## config.mk

```make
export PLATFORM = asap7
export DESIGN_NAME = switch_port_arbiter
export DESIGN_NICKNAME = d
export VERILOG_FILES = /design/src/rtl/switch_port_arbiter.sv
export SDC_FILE = /design/constraint.sdc
export NUM_CORES = 1
export LEC_CHECK = 0
export BUFFER_PORTS_ARGS = -buffer_cell BUFx3_ASAP7_75t_R
export CAP_MARGIN = 20
export CELL_PAD_IN_SITES_DETAIL_PLACEMENT = 2
export CELL_PAD_IN_SITES_GLOBAL_PLACEMENT = 2
export CORE_ASPECT_RATIO = 0.75
export CORE_MARGIN = 1.5
export CORE_UTILIZATION = 32
export CORNER = BC
export CTS_BUF_LIST = BUFx4_ASAP7_75t_R BUFx8_ASAP7_75t_R
export CTS_CLUSTER_DIAMETER = 40
export DETAILED_ROUTE_END_ITERATION = 12
export GPL_TIMING_DRIVEN = 0
export PLACE_DENSITY = 0.92
export SYNTH_ARGS = -nofsm -noshare
export SYNTH_HDL_FRONTEND = slang
export SYNTH_SLANG_ARGS = --single-unit
export TNS_END_PERCENT = 20
```

## constraint.sdc

```tcl
# times in ps, capacitances in fF
create_clock -name clk -period 260 [get_ports clk]
set_input_delay 39 -clock clk [delete_from_list [all_inputs] [get_ports clk]]
set_output_delay 39 -clock clk [all_outputs]
set_load 3 [all_outputs]
```

## src/rtl/switch_port_arbiter.sv

```systemverilog
// Packet-level round-robin arbiter for one switch output port.
// A grant is held from the grant edge until the beat flagged in_last is accepted.
// The winner scan starts just above the last finished input, so that input is
// lowest priority.
// Optional build macro SWITCH_ARB_WATCHDOG_EN adds a stall watchdog.
// When the watchdog fires, it force-releases a grant after TIMEOUT stalled cycles.
module switch_port_arbiter #(
  parameter int unsigned NUM_REQ = 4,
  parameter int unsigned ID_W    = 2,
  parameter int unsigned TIMEOUT = 255
) (
  input  logic               clk,
  input  logic               reset,
  input  logic [NUM_REQ-1:0] req,
  input  logic [NUM_REQ-1:0] in_valid,
  input  logic [NUM_REQ-1:0] in_last,
  input  logic               out_ready,
  output logic [NUM_REQ-1:0] gnt,
  output logic [ID_W-1:0]    gnt_id,
  output logic [NUM_REQ-1:0] in_ready,
  output logic               out_valid,
  output logic               pkt_done,
  output logic               timeout
);

  typedef enum logic {StIdle, StXfer} state_e;

  state_e              state;
  logic [ID_W-1:0]     rr_ptr;
  logic [ID_W-1:0]     scan_base;
  logic [ID_W-1:0]     scan_idx;
  logic [ID_W-1:0]     win_id;
  logic                any_req;
  logic                xfer;
  logic                last;
  logic                wd_fire;

  // Datapath handshake derived from the registered grant
  always_comb begin
    in_ready  = gnt & {NUM_REQ{out_ready}};
    out_valid = |(gnt & in_valid);
    xfer      = out_valid & out_ready;
    last      = xfer & in_last[gnt_id];
    any_req   = |req;
  end

  // Re-arbitration on the last beat must already treat the finishing input as
  // lowest priority, before rr_ptr has been updated.
  always_comb begin
    scan_base = (state == StXfer) ? gnt_id : rr_ptr;
  end

  // Winner: first set req bit scanning upward from scan_base+1, wrapping
  always_comb begin
    win_id   = '0;
    scan_idx = '0;
    for (int unsigned k = NUM_REQ; k >= 1; k--) begin
      scan_idx = ID_W'((int'(scan_base) + k) % NUM_REQ);
      if (req[scan_idx]) begin
        win_id = scan_idx;
      end
    end
  end

`ifdef SWITCH_ARB_WATCHDOG_EN
  localparam int unsigned CNT_W = ($clog2(TIMEOUT + 1) > 8) ? $clog2(TIMEOUT + 1) : 8;

  logic [CNT_W-1:0] stall_cnt;

  // Fire on the stall cycle that would bring the counter up to TIMEOUT
  always_comb begin
    wd_fire = (state == StXfer) && !xfer && (stall_cnt == CNT_W'(TIMEOUT - 1));
  end

  // Stall counter: cleared while idle (covers every fresh grant) and on each beat
  always_ff @(posedge clk or posedge reset) begin
    if (reset) begin
      stall_cnt <= '0;
    end else if (state == StIdle || xfer || wd_fire) begin
      stall_cnt <= '0;
    end else begin
      stall_cnt <= stall_cnt + 1'b1;
    end
  end

  // Registered one-cycle timeout pulse
  always_ff @(posedge clk or posedge reset) begin
    if (reset) begin
      timeout <= 1'b0;
    end else begin
      timeout <= wd_fire;
    end
  end
`else
  // No watchdog: a grant is held indefinitely
  always_comb begin
    wd_fire = 1'b0;
    timeout = 1'b0;
  end
`endif

  // Arbitration FSM with registered grant and packet-done pulse
  always_ff @(posedge clk or posedge reset) begin
    if (reset) begin
      state    <= StIdle;
      gnt      <= '0;
      gnt_id   <= '0;
      rr_ptr   <= ID_W'(NUM_REQ - 1);
      pkt_done <= 1'b0;
    end else begin
      pkt_done <= 1'b0;
      unique case (state)
        StIdle: begin
          if (any_req) begin
            state  <= StXfer;
            gnt    <= {{(NUM_REQ-1){1'b0}}, 1'b1} << win_id;
            gnt_id <= win_id;
          end
        end
        StXfer: begin
          if (last) begin
            pkt_done <= 1'b1;
            rr_ptr   <= gnt_id;
            if (any_req) begin
              gnt    <= {{(NUM_REQ-1){1'b0}}, 1'b1} << win_id;
              gnt_id <= win_id;
            end else begin
              state  <= StIdle;
              gnt    <= '0;
              gnt_id <= '0;
            end
          end else if (wd_fire) begin
            rr_ptr <= gnt_id;
            state  <= StIdle;
            gnt    <= '0;
            gnt_id <= '0;
          end
        end
        default: begin
          state  <= StIdle;
          gnt    <= '0;
          gnt_id <= '0;
        end
      endcase
    end
  end

endmodule

```

[Yosys cells after proc, flatten, opt, wreduce, memory -nomap -nowiden]
Index checks and enable logic that the tools add are counted.
Word-level totals
  flip-flop bits (word level): 10
  bits of input ports: 15
  output and inout port bits: 13
  logic and storage cells: 55
Cells by class
  $add $sub $neg: 4
  $lt $le $gt $ge: 5
  eq/ne operators: 2
  shifts and indexed selects: 1
  multiplexer cells: 29
  bitwise operators: 5
  reductions and logical operators: 4
Operator list (count)
  $mux W2: 9
  $lt A2 B3 Y1 const B: 5
  $mux W4: 3
  $bmux W1 S2: 5
  $mux W1: 9
  $and A4 B4 Y4: 2
  $pmux W4 S2: 1
  $reduce_or A4 Y1: 2
  $add A2 B1 Y2 const B: 2
  $add A2 B2 Y2 const B: 2
  $pmux W2 S2: 1
  $reduce_and A2 Y1: 2
  $shl A1 B2 Y4 const A: 1
  $and A1 B1 Y1: 2
  $ne A2 B1 Y1 const B: 1
  $ne A2 B2 Y1 const B: 1
  $pmux W1 S2: 1
  $not A1 Y1: 1

[Logic depth before layout (Yosys ltp)]
Gate-level depths: netlist of the first run.
  word-level depth: 12
  depth in mapped cells: 8
  mapped depth without buffers: 6

[Least setup slack after synthesis of the first run]
OpenSTA, ideal clock, no wires.
  kind: register -> register
  start point: register state
  end point: register gnt[2]
  library setup time: 15.2 ps
  data arrival time: 174.9 ps
  required time: 244.8 ps
  setup slack: 69.9 ps
  stages on the path, launching flop included: 8
  path buffers: 1
  clock period less this slack: 190.1 ps
  cells stage by stage: DFFASRHQNx1 -> BUFx6f -> AND2x4 -> AO21x2 -> AO22x1 -> OR4x1 -> OA211x2 -> AOI21x1
On the way
  longest elaborated chain between the ends: 12
  elaborated cells between the ends (all ways): 26
  classes of those cells: add/sub (4); eq/ne (2); shift (1); mux (17); bitwise (1); reduce/logical (1)
Ends and longest elaborated chain
  from (decl): line 28  | state_e state;
  from (signal assigned): line 105  | state <= StIdle;
  from (signal assigned): line 115  | state <= StXfer;
  from (signal assigned): line 128  | state <= StIdle;
  $mux W2: line 50  | scan_base = (state == StXfer) ? gnt_id : rr_ptr;
  $add A2 B1 Y2: line 58  | scan_idx = ID_W'((int'(scan_base) + k) % NUM_REQ);
  $bmux W1 S2: line 59  | if (req[scan_idx]) begin
  $mux W1 (implied by the code): line 59
  $mux W2 (4 in series): line 59
  $shl A1 B2 Y4: line 116, 125
  $mux W4: line 124  | if (any_req) begin
  $mux W4: line 121  | if (last) begin
  $pmux W4 S2: line 112  | unique case (state)
  to (signal assigned): line 116  | gnt <= {{(NUM_REQ-1){1'b0}}, 1'b1} << win_id;
  to (signal assigned): line 125  | gnt <= {{(NUM_REQ-1){1'b0}}, 1'b1} << win_id;
  to (decl): line 18  | output logic [NUM_REQ-1:0] gnt,
Parallel ways exist; a longest one is shown, timed or not. The select of a mux whose other input is x is not followed.
A chain may end at the register's enable or synchronous reset.

[Worst setup path after layout of the first run]
  start point: register gnt_id[1]
  end point: register gnt[2]
On the way
  longest elaborated chain between the ends: 12
  elaborated cells between the ends (all ways): 27
  classes of those cells: add/sub (4); eq/ne (1); shift (1); mux (19); bitwise (1); reduce/logical (1)
Ends and longest elaborated chain
  from (decl): line 19  | output logic [ID_W-1:0] gnt_id,
  from (signal assigned): line 117  | gnt_id <= win_id;
  from (signal assigned): line 126  | gnt_id <= win_id;
  $mux W2: line 50
  $add A2 B1 Y2: line 58
  $bmux W1 S2: line 59
  $mux W1 (implied by the code): line 59
  $mux W2 (4 in series): line 59
  $shl A1 B2 Y4: line 116, 125
  $mux W4: line 124
  $mux W4: line 121
  $pmux W4 S2: line 112
Parallel ways exist; a longest one is shown, timed or not. The select of a mux whose other input is x is not followed.

==> impl_metrics.ini, run 1 <==
[timing]
fin_skew_ps = 1.375
slew_violations = 0
maxSlewHeadroom = 0.7847
fin_tns_setup_ps = 0
finalHoldViolCount = 0
grt_setup_unrepaired = false
min_period_ps = 201.8
setup_violations = 0
clock.fmax_ghz = 4.956
timing.final.crit_share = 0.7761
tightest_slew_ps = 68.88

[clocking]
post_cts_resize_count = 0
clock_tree.htree_level_count = 1
cts.sink_count = 10
clockRootBuffer = BUFx4_ASAP7_75t_R
cts_setup_buffers = 0
cts.reportedPaths.clkPinSlew_ps = 12
tritoncts_buffers = 3
postCtsHoldBufs = 0
insertion_delay_ps = 36
cts_buffer_depth = 2
clock_tree_from_tritoncts = built

[global_routing]
global_route_wire_length_before_repair_um = 453
via_count_of_the_first_global_routing_pass = 948
maximum_number_of_pins_on_one_net_before_global_route_repair = 11
gr-usage-all-layers = 0.04539
grt.overflow.total = 0

[floorplan]
floorplan.rows = 18
i_o_pin_count = 28
core_um2 = 32.54
initial_utilization = 0.3347
die_area_um2 = 78.39
die_height_um = 8.052
die_width_um = 9.736

[finish]
design.final.nets = 142
area_delta_synth_final_pct = 38.56
mostFrequentLayoutCell = BUFx3_ASAP7_75t_R
diodes = 0
final_cell_mix = 26 x BUFx3_ASAP7_75t_R, 15 x INVx1_ASAP7_75t_R, 10 x DFFASRHQNx1_ASAP7_75t_R, 10 x TIEHIx1_ASAP7_75t_R
postLayoutCoreUtil = 0.4637
drive_gt1_frac = 0.4841

[critical_path]
criticalPathCategory = register to register
critPathArrivalTime_ps = 223
worst_ep_required_time_ps = 281
register_to_register_path_depth = 7
reg2reg_start = gnt_id[1]
critPathMaxFanout = 7
worst_setup_path_end_kind = register
r2r-end = gnt[2]
setup.reg_to_reg.worst_slack_ps = 58
worstSetupStartpointType = register

[logic_synthesis]
synth.distinct_cells = 26
mappedNetlistArea_um2 = 10.89
synth_seq_cells = 10
synth_top_cells_by_area = DFFASRHQNx1_ASAP7_75t_R 35%, OA211x2_ASAP7_75t_R 7.5%, INVx1_ASAP7_75t_R 6.0%
ys.flop_type = DFFASRHQNx1_ASAP7_75t_R
synthesis.area_per_instance_um2 = 0.1252
yosysSeqAreaShare = 0.3481
synth_largest_type_area_fraction = 0.3481
yosysWarningCount = 1
synth_largest_area_cell = DFFASRHQNx1_ASAP7_75t_R
asr_flop_ratio_synth = 1.000
syn-instance-count = 87

[detailed_routing]
wl_per_cell_um = 1.759
ant_nets = 0
m3_wirelength_um = 146
wirelength_m2_um = 100
drt_iter0_markers = 14
dr_wl_m4_um = 14
via_count = 923
vias_per_cell = 5.698
remaining_design_rule_violation_count = 0
firstDrtPassIters = 3
routed_wl_um = 285

[power]
power.density_nw_per_um2 = 29750
ir_drop_mv = 4.985
power_leakage_uw = 0.008302

[min_path]
worst_hold_path_type = input pin to asynchronous set/reset pin

[place]
dpl.hpwl_um = 242.6
placement.io_buffers = 26
replace_congestion = 0.4655

[run]
drv_cap = 0

[outcome]
outcome = complete, no violations
[per-layer routing]
layer / global-route usage / share of wire / up-vias
M4: 0.01872 / 0.049 / 26
M7: 0 / 0 / -
M6: 0 / 0 / 0
M3: 0.09638 / 0.51 / 37
M2: 0.08180 / 0.35 / 502
M5: 0.02448 / 0.081 / 0
M1: - / - / 358
[report_power, final]
part,internal (µW),switching (µW)
Clock,44.6,20.5
Combinational,134,138
Sequential,93.0,19.1
Total,271,178
[registers in the layout, indices dropped and copies added, names as in the netlist]
name,flops
gnt,4
rr_ptr,2
gnt_id,2
state,1
pkt_done,1
[cell type report]
type,instances,area (µm²)
sequential,10,3.791
timing repair buffer,26,2.274
clock buffer,4,0.4811
multi-input combinational,54,5.715
tie,11,0.4811
inverter,17,0.8602
fill,230,17.45
tap,36,1.050
buffer,4,0.4374
[per-stage QoR]
step	power [µW]	hold WS [ps]	std cells	cell area, µm²	setup slack [ps]
finish	449.0	15.83	162	15.09	58.22
CTS	453.5	15.74	162	15.09	58.65
global route	464.2	17.34	162	15.09	53.78
detailed placement	386.3	40.49	158	14.61	61.22
global placement	380.8	39.64	158	14.61	63.57
floorplan	313.4	38.00	96	11.28	69.88
[synthesized netlist by cell type (3+ instances only)]
cell type / n
AND2x2_ASAP7_75t_R: 5
AND3x1_ASAP7_75t_R: 5
AO21x1_ASAP7_75t_R: 5
AO22x1_ASAP7_75t_R: 3
AOI21x1_ASAP7_75t_R: 4
DFFASRHQNx1_ASAP7_75t_R: 10
INVx1_ASAP7_75t_R: 15
NAND2x1_ASAP7_75t_R: 7
OA211x2_ASAP7_75t_R: 7
OA21x2_ASAP7_75t_R: 5
[worst max-delay path by stage]
stage / startpoint / to / cells after the start
after CTS: gnt_id[1] / gnt[2] / 7
final: gnt_id[1] / gnt[2] / 7
after floorplan: state / gnt[2] / 7
after global routing: gnt_id[1] / gnt[2] / 7
after detailed placement: state / gnt[2] / 7
after global placement: state / gnt[2] / 7
[worst max-delay path, stage by stage, from the launching register on]
cell,delay (ps)
DFFASRHQNx1_ASAP7_75t_R,42
BUFx6f_ASAP7_75t_R,18
INVx8_ASAP7_75t_R,6
OA21x2_ASAP7_75t_R,19
OA211x2_ASAP7_75t_R,26
OR4x1_ASAP7_75t_R,35
OA211x2_ASAP7_75t_R,27
AOI21x1_ASAP7_75t_R,10
[kinds of logic (layout without fill, tap and decap cells)]
logic type / count (synthesis) / in the layout / synth area share
buffers and inverters: 21 / 51 / 0.1191
and+or+nand+nor: 25 / 25 / 0.2169
DFF: 10 / 10 / 0.3481
other: 2 / 11 / 0.008032
AOI/OAI and AO/OA: 29 / 29 / 0.3079
No activity file was read; power rests on OpenSTA's default activity.
==> run 2, diff against run 1 <==
Settings changed: ABC_AREA from default to 1, CORE_UTILIZATION 32 to 31, PLACE_DENSITY 0.92 to 0.88.
Clock period 260 ps to 170 ps, I/O delays scaled along.
==> run 2 against run 1 <==
Effect of this change: the run now ends with negative setup slack unresolved; global-route usage down 0.45 points; hold slack worse by 13 ps; via count increased by 23%; sequential cell count stayed put; sequential power up 49%; wire length is 25% higher; critical path depth is 4 higher; synthesized cell count increased by 51%; sequential share of layout area shrank 6.6 points; highest routed layer unchanged.
==> impl_metrics.ini, run 2 <==
[power]
power_leakage_uw = 0.01188
total_power_uw = 1095
power.density_nw_per_um2 = 53400
ir_drop_mv = 10.09

[finish]
drive_gt1_frac = 0.4195
registers.top_by_ff_count = gnt
finalInstanceArea_um2 = 20.51
final_cell_mix = 31 x BUFx3_ASAP7_75t_R, 16 x NOR2x1_ASAP7_75t_R, 15 x INVx1_ASAP7_75t_R
diodes = 0
max_reg_flops = 4
top_regs = gnt x4, gnt_id x2, rr_ptr x2
area_delta_synth_final_pct = 30.64
mostFrequentLayoutCell = BUFx3_ASAP7_75t_R
design.final.nets = 191

[place]
placement.io_buffers = 26
preCtsSetupSlack_ps = -54.14
replace_congestion = 0.4786
placed_area_um2 = 19.65
dpl.hpwl_um = 310.9

[timing]
fin_tns_setup_ps = -318.7
min_period_ps = 224.2
clock.fmax_ghz = 4.460
maxSlewHeadroom = 0.8005
slew_violations = 0
setup_ws_ps = -54.24
timing.final.crit_share = 1.319
setup_violations = 8
fin_skew_ps = 1.194
tightest_slew_ps = 63.83
holdWs_ps = 2.541
finalHoldViolCount = 0
grt_setup_unrepaired = true

[critical_path]
criticalPathCategory = register to register
critical_path_depth = 11
worstPathBufferInverterCount = 2
register_to_register_path_depth = 11
worstSetupStartpointType = register
reg2reg_start = state
critPathMaxFanout = 8
worstPathCellList = BUFx6f -> INVx8 -> NAND2x2 -> NAND2x2 -> XOR2x2 -> NOR2x2 -> NOR2x1 -> AND2x2 -> AOI21x1 -> NOR2x1 -> AOI21x1
cp_slowest_stage_delay_ps = 42
path_delay_family = simple AND/OR/NAND/NOR gates
worst_setup_path_end_kind = register
critPathArrivalTime_ps = 245
worst_path_max_delay_cell = DFFASRHQNx1_ASAP7_75t_R
worst_ep_required_time_ps = 191
r2r-end = gnt[1]
setup.reg_to_reg.worst_slack_ps = -54

[global_routing]
grt.overflow.total = 0
gr-usage-all-layers = 0.04084
via_count_of_the_first_global_routing_pass = 1197
maximum_number_of_pins_on_one_net_before_global_route_repair = 11
global_route_wire_length_before_repair_um = 550

[detailed_routing]
via_count = 1133
remaining_design_rule_violation_count = 0
ant_nets = 0
routed_wl_um = 355
vias_per_cell = 5.197
wl_per_cell_um = 1.628
drt_iter0_markers = 14
firstDrtPassIters = 2

[floorplan]
core_um2 = 48.43
die_height_um = 9.164
floorplan.rows = 22
die_area_um2 = 102.8
die_width_um = 11.22
i_o_pin_count = 28
initial_utilization = 0.3242

[logic_synthesis]
syn-instance-count = 131
yosysWarningCount = 1
synthesis.area_per_instance_um2 = 0.1199
synth.distinct_cells = 25
mappedNetlistArea_um2 = 15.70
yosys-top-cells-count = 19 x INVx1_ASAP7_75t_R, 16 x NOR2x1_ASAP7_75t_R, 15 x NAND2x1_ASAP7_75t_R
most_frequently_used_cell_type_in_the_post_synthesis_netlist = INVx1_ASAP7_75t_R
synth_largest_type_area_fraction = 0.2414
ys.flop_type = DFFASRHQNx1_ASAP7_75t_R
yosysSeqAreaShare = 0.2414
synth_top_cells_by_area = DFFASRHQNx1_ASAP7_75t_R 24%, OAI21x1_ASAP7_75t_R 10%, NOR2x1_ASAP7_75t_R 8.9%
synth_seq_cells = 10
synth_largest_area_cell = DFFASRHQNx1_ASAP7_75t_R
asr_flop_ratio_synth = 1.000

[clocking]
cts_buffer_depth = 2
cts.reportedPaths.clkPinSlew_ps = 10
cts.sink_count = 10
postCtsHoldBufs = 0
clock_tree_from_tritoncts = built
clockRootBuffer = BUFx4_ASAP7_75t_R
tritoncts_buffers = 3
clock_tree.htree_level_count = 1
insertion_delay_ps = 35

[run]
drv_cap = 0

[outcome]
outcome = finished with violations
failed_checks = negative setup slack

[min_path]
worst_hold_path_type = input pin to asynchronous set/reset pin
==> run 2: changes by cell type after synthesis, moves of 5 or more <==
cell | previous run | this run
NOR2x1_ASAP7_75t_R | 1 | 16
OA211x2_ASAP7_75t_R | 7 | 0
NOR2x2_ASAP7_75t_R | 0 | 6
OAI21x1_ASAP7_75t_R | 1 | 14
AOI21x1_ASAP7_75t_R | 4 | 11
NAND2x1_ASAP7_75t_R | 7 | 15
AND3x1_ASAP7_75t_R | 5 | 0
NAND2x2_ASAP7_75t_R | 0 | 9
==> run 2: worst max-delay path by stage <==
| stage | to | slack (ps) | start |
|---|---|---|---|
| floorplan | gnt[1] | -42 | state |
| global placement | gnt[1] | -53 | state |
| detailed placement | gnt[1] | -54 | state |
| CTS | gnt[1] | -56 | state |
| global route | gnt[3] | -61 | rr_ptr[0] |
| finish | gnt[1] | -54 | state |
==> run 2: what timing repair did <==
| item | 4_1_cts | 5_1_grt |
|---|---|---|
| setup endpoints to repair | 9 | 9 |
| pin swaps | 1 | 3 |
| setup buffers | 1 | 4 |
| resized for setup | 0 | 5 |
==> run 2: logic make-up (layout without fill, tap and decap cells) <==
kind of cell,Yosys count,count (layout),share of synthesized area
AND/OR/NAND/NOR,55,55,0.3770
flip-flops,10,10,0.2414
AO/OA/AOI/OAI,35,35,0.2526
other,2,11,0.005571
buffers and inverters,27,61,0.1031
XOR/XNOR,2,2,0.02043
==> run 2: layout make-up <==
type | instances | area (µm²)
tie cells | 11 | 0.4811
flip-flops and latches | 10 | 3.791
repair buffers | 31 | 2.712
multi-input cells | 92 | 10.26
fillers | 334 | 27.92
clock buffers | 3 | 0.3062
inverters | 24 | 1.312
well taps | 44 | 1.283
plain buffers | 3 | 0.3645
==> run 2: power breakdown <==
group | switching, µW | total, µW | internal (µW)
combinational | 518 | 861 | 343
clock | 26.3 | 68.4 | 42.0
sequential | 36.2 | 167 | 130
total | 580 | 1100 | 515
==> run 2: per-stage QoR <==
step,std cells,util
after floorplan,140,-
after global placement,210,0.4058
after detailed placement,210,0.4058
after CTS,214,0.4139
after global routing,218,0.4235
final,218,0.4235
==> run 2: layer usage <==
metal  up-vias  GRT usage  wire length, µm
M7           -          0                0
M6           0          0                0
M5           0    0.01546               10
M4          11   0.005934               18
M3          39    0.08046              173
M2         602    0.09544              153
M1         481          -                -
==> run 3, diff against run 2 <==
Settings changed: MAX_ROUTING_LAYER from default to M5.
==> run 3 against run 2 <==
Effect of this change: the run still ends with negative setup slack unresolved; setup slack hardly changed; sequential power hardly changed; die area stayed put; sequential cell count stayed put; utilization stayed put; register-to-register slack hardly changed; largest power group unchanged.
==> impl_metrics.ini, run 3 (synthesized netlist as in run 2, its figures left out) <==
[finish]
max_reg_flops = 4
area_delta_synth_final_pct = 30.64
mostFrequentLayoutCell = BUFx3_ASAP7_75t_R
design.final.nets = 191
final_cell_mix = 31 x BUFx3_ASAP7_75t_R, 16 x NOR2x1_ASAP7_75t_R, 15 x INVx1_ASAP7_75t_R
post_route_non_filler_standard_cell_count = 218
drive_gt1_frac = 0.4195
seqCellArea_um2 = 3.791
postLayoutCoreUtil = 0.4235
top_regs = gnt x4, gnt_id x2, rr_ptr x2
multi_input_combinational_cell_area_um2 = 10.26
diodes = 0
final.fill_count = 334
registers.top_by_ff_count = gnt

[floorplan]
i_o_pin_count = 28
floorplan.rows = 22
die_width_um = 11.22
die_height_um = 9.164
die_area_um2 = 102.8
core_um2 = 48.43
initial_utilization = 0.3242

[global_routing]
maximum_number_of_pins_on_one_net_before_global_route_repair = 11
grt.overflow.total = 0
via_count_of_the_first_global_routing_pass = 1205
global_route_wire_length_before_repair_um = 548
gr-usage-all-layers = 0.05304

[detailed_routing]
firstDrtPassIters = 2
vias_per_cell = 5.179
remaining_design_rule_violation_count = 0
drt_iter0_markers = 13
via_count = 1129
wl_per_cell_um = 1.624
routed_wl_um = 354
ant_nets = 0

[timing]
finalHoldViolCount = 0
timing.final.crit_share = 1.319
clock.fmax_ghz = 4.460
tightest_slew_ps = 63.68
slew_violations = 0
setup_ws_ps = -54.24
grt_setup_unrepaired = true
setup_violations = 8
min_period_ps = 224.2
fin_skew_ps = 1.238
fin_tns_setup_ps = -318.6
maxSlewHeadroom = 0.8010

[run]
drv_cap = 0

[power]
p_switching_uw = 580.1
ir_drop_mv = 10.10
power_leakage_uw = 0.01188
share_clk_of_total_power = 0.063
power.density_nw_per_um2 = 53400
power.sequential.fraction = 0.152
fraction_of_power_spent_switching_nets = 0.5296
internal_power_uw = 515.4
p_comb_frac = 0.785

[clocking]
cts.reportedPaths.clkPinSlew_ps = 10
cts_buffer_depth = 2
clock_tree.htree_level_count = 1
clock_tree_from_tritoncts = built
cts.sink_count = 10
insertion_delay_ps = 35
tritoncts_buffers = 3
clockRootBuffer = BUFx4_ASAP7_75t_R

[critical_path]
r2r-end = gnt[1]
register_to_register_path_depth = 11
criticalPathCategory = register to register
worstPathCellList = BUFx6f -> INVx8 -> NAND2x2 -> NAND2x2 -> XOR2x2 -> NOR2x2 -> NOR2x1 -> AND2x2 -> AOI21x1 -> NOR2x1 -> AOI21x1
worst_path_max_delay_cell = DFFASRHQNx1_ASAP7_75t_R
worstSetupStartpointType = register
worst_setup_path_end_kind = register
setup.reg_to_reg.worst_slack_ps = -54
reg2reg_start = state
critPathArrivalTime_ps = 245
critPathMaxFanout = 8
worst_ep_required_time_ps = 191
cp_slowest_stage_delay_ps = 42

[outcome]
outcome = finished with violations
failed_checks = negative setup slack

[place]
place.detailed.instances = 210
replace_congestion = 0.5268
placement.io_buffers = 26
preCtsSetupSlack_ps = -54.23
dpl.hpwl_um = 310.9

[min_path]
worst_hold_path_type = input pin to asynchronous set/reset pin
run 3: cell counts in the layout (fill, tap and decap cells not counted):
Identical to the previous run, type by type.
run 3: how the worst max path moves through the flow:
stage / start / endpoint / slack, ps / cells after the start
global placement: state / gnt[1] / -53 / 10
finish: state / gnt[1] / -54 / 11
floorplan: state / gnt[1] / -42 / 10
detailed placement: state / gnt[1] / -54 / 10
CTS: state / gnt[1] / -56 / 11
global route: state / gnt[3] / -61 / 11
run 3: final cells by class:
class | instances | share of cell area
tie | 11 | 0.02345
multi-input combinational | 92 | 0.5004
timing repair buffer | 31 | 0.1322
buffer | 3 | 0.01777
sequential | 10 | 0.1848
inverter | 24 | 0.06397
tap | 44 | 0.06254
clock buffer | 3 | 0.01493
run 3: worst max-delay path, delay by kind of cell (launching register included):
kind / cells / cell delay, ps
AOI/OAI and AO/OA: 2 / 26
buffers and inverters: 2 / 29
xor gates and xnor gates: 1 / 30
DFF: 1 / 42
and+or+nand+nor: 6 / 77
run 3: power by group through the flow:
| stage | combinational (µW) | sequential, µW | clock (µW) |
|---|---|---|---|
| after global placement | 816 | 165 | 0 |
| after floorplan | 703 | 162 | 0 |
| after CTS | 840 | 164 | 69.5 |
| after global routing | 905 | 169 | 72.5 |
| after detailed placement | 832 | 165 | 0 |
| final | 860 | 167 | 68.5 |
run 3: timing repair:
| action | in CTS | in global routing |
|---|---|---|
| hold buffers | 0 | 0 |
| gates resized for setup | 0 | 5 |
| setup endpoints to repair | 9 | 9 |
| setup buffers | 1 | 4 |
| pin swaps | 1 | 3 |
run 3: per-stage QoR:
| stage | cell area [µm²] | hold WS [ps] | power (µW) |
|---|---|---|---|
| floorplan | 16.10 | 24.50 | 864.7 |
| global placement | 19.65 | 38.13 | 980.5 |
| detailed placement | 19.65 | 38.68 | 997.4 |
| CTS | 20.05 | 2.475 | 1073 |
| global route | 20.51 | 2.386 | 1146 |
| finish | 20.51 | 2.363 | 1096 |
run 3: per-layer routing:
layer / wire length [µm] / global-route usage / vias to the layer above
M4: 17 / 0.005142 / 11
M7: 0 / - / -
M6: 0 / - / 0
M1: - / - / 481
M3: 171 / 0.07987 / 35
M5: 11 / 0.01625 / 0
M2: 153 / 0.09614 / 602
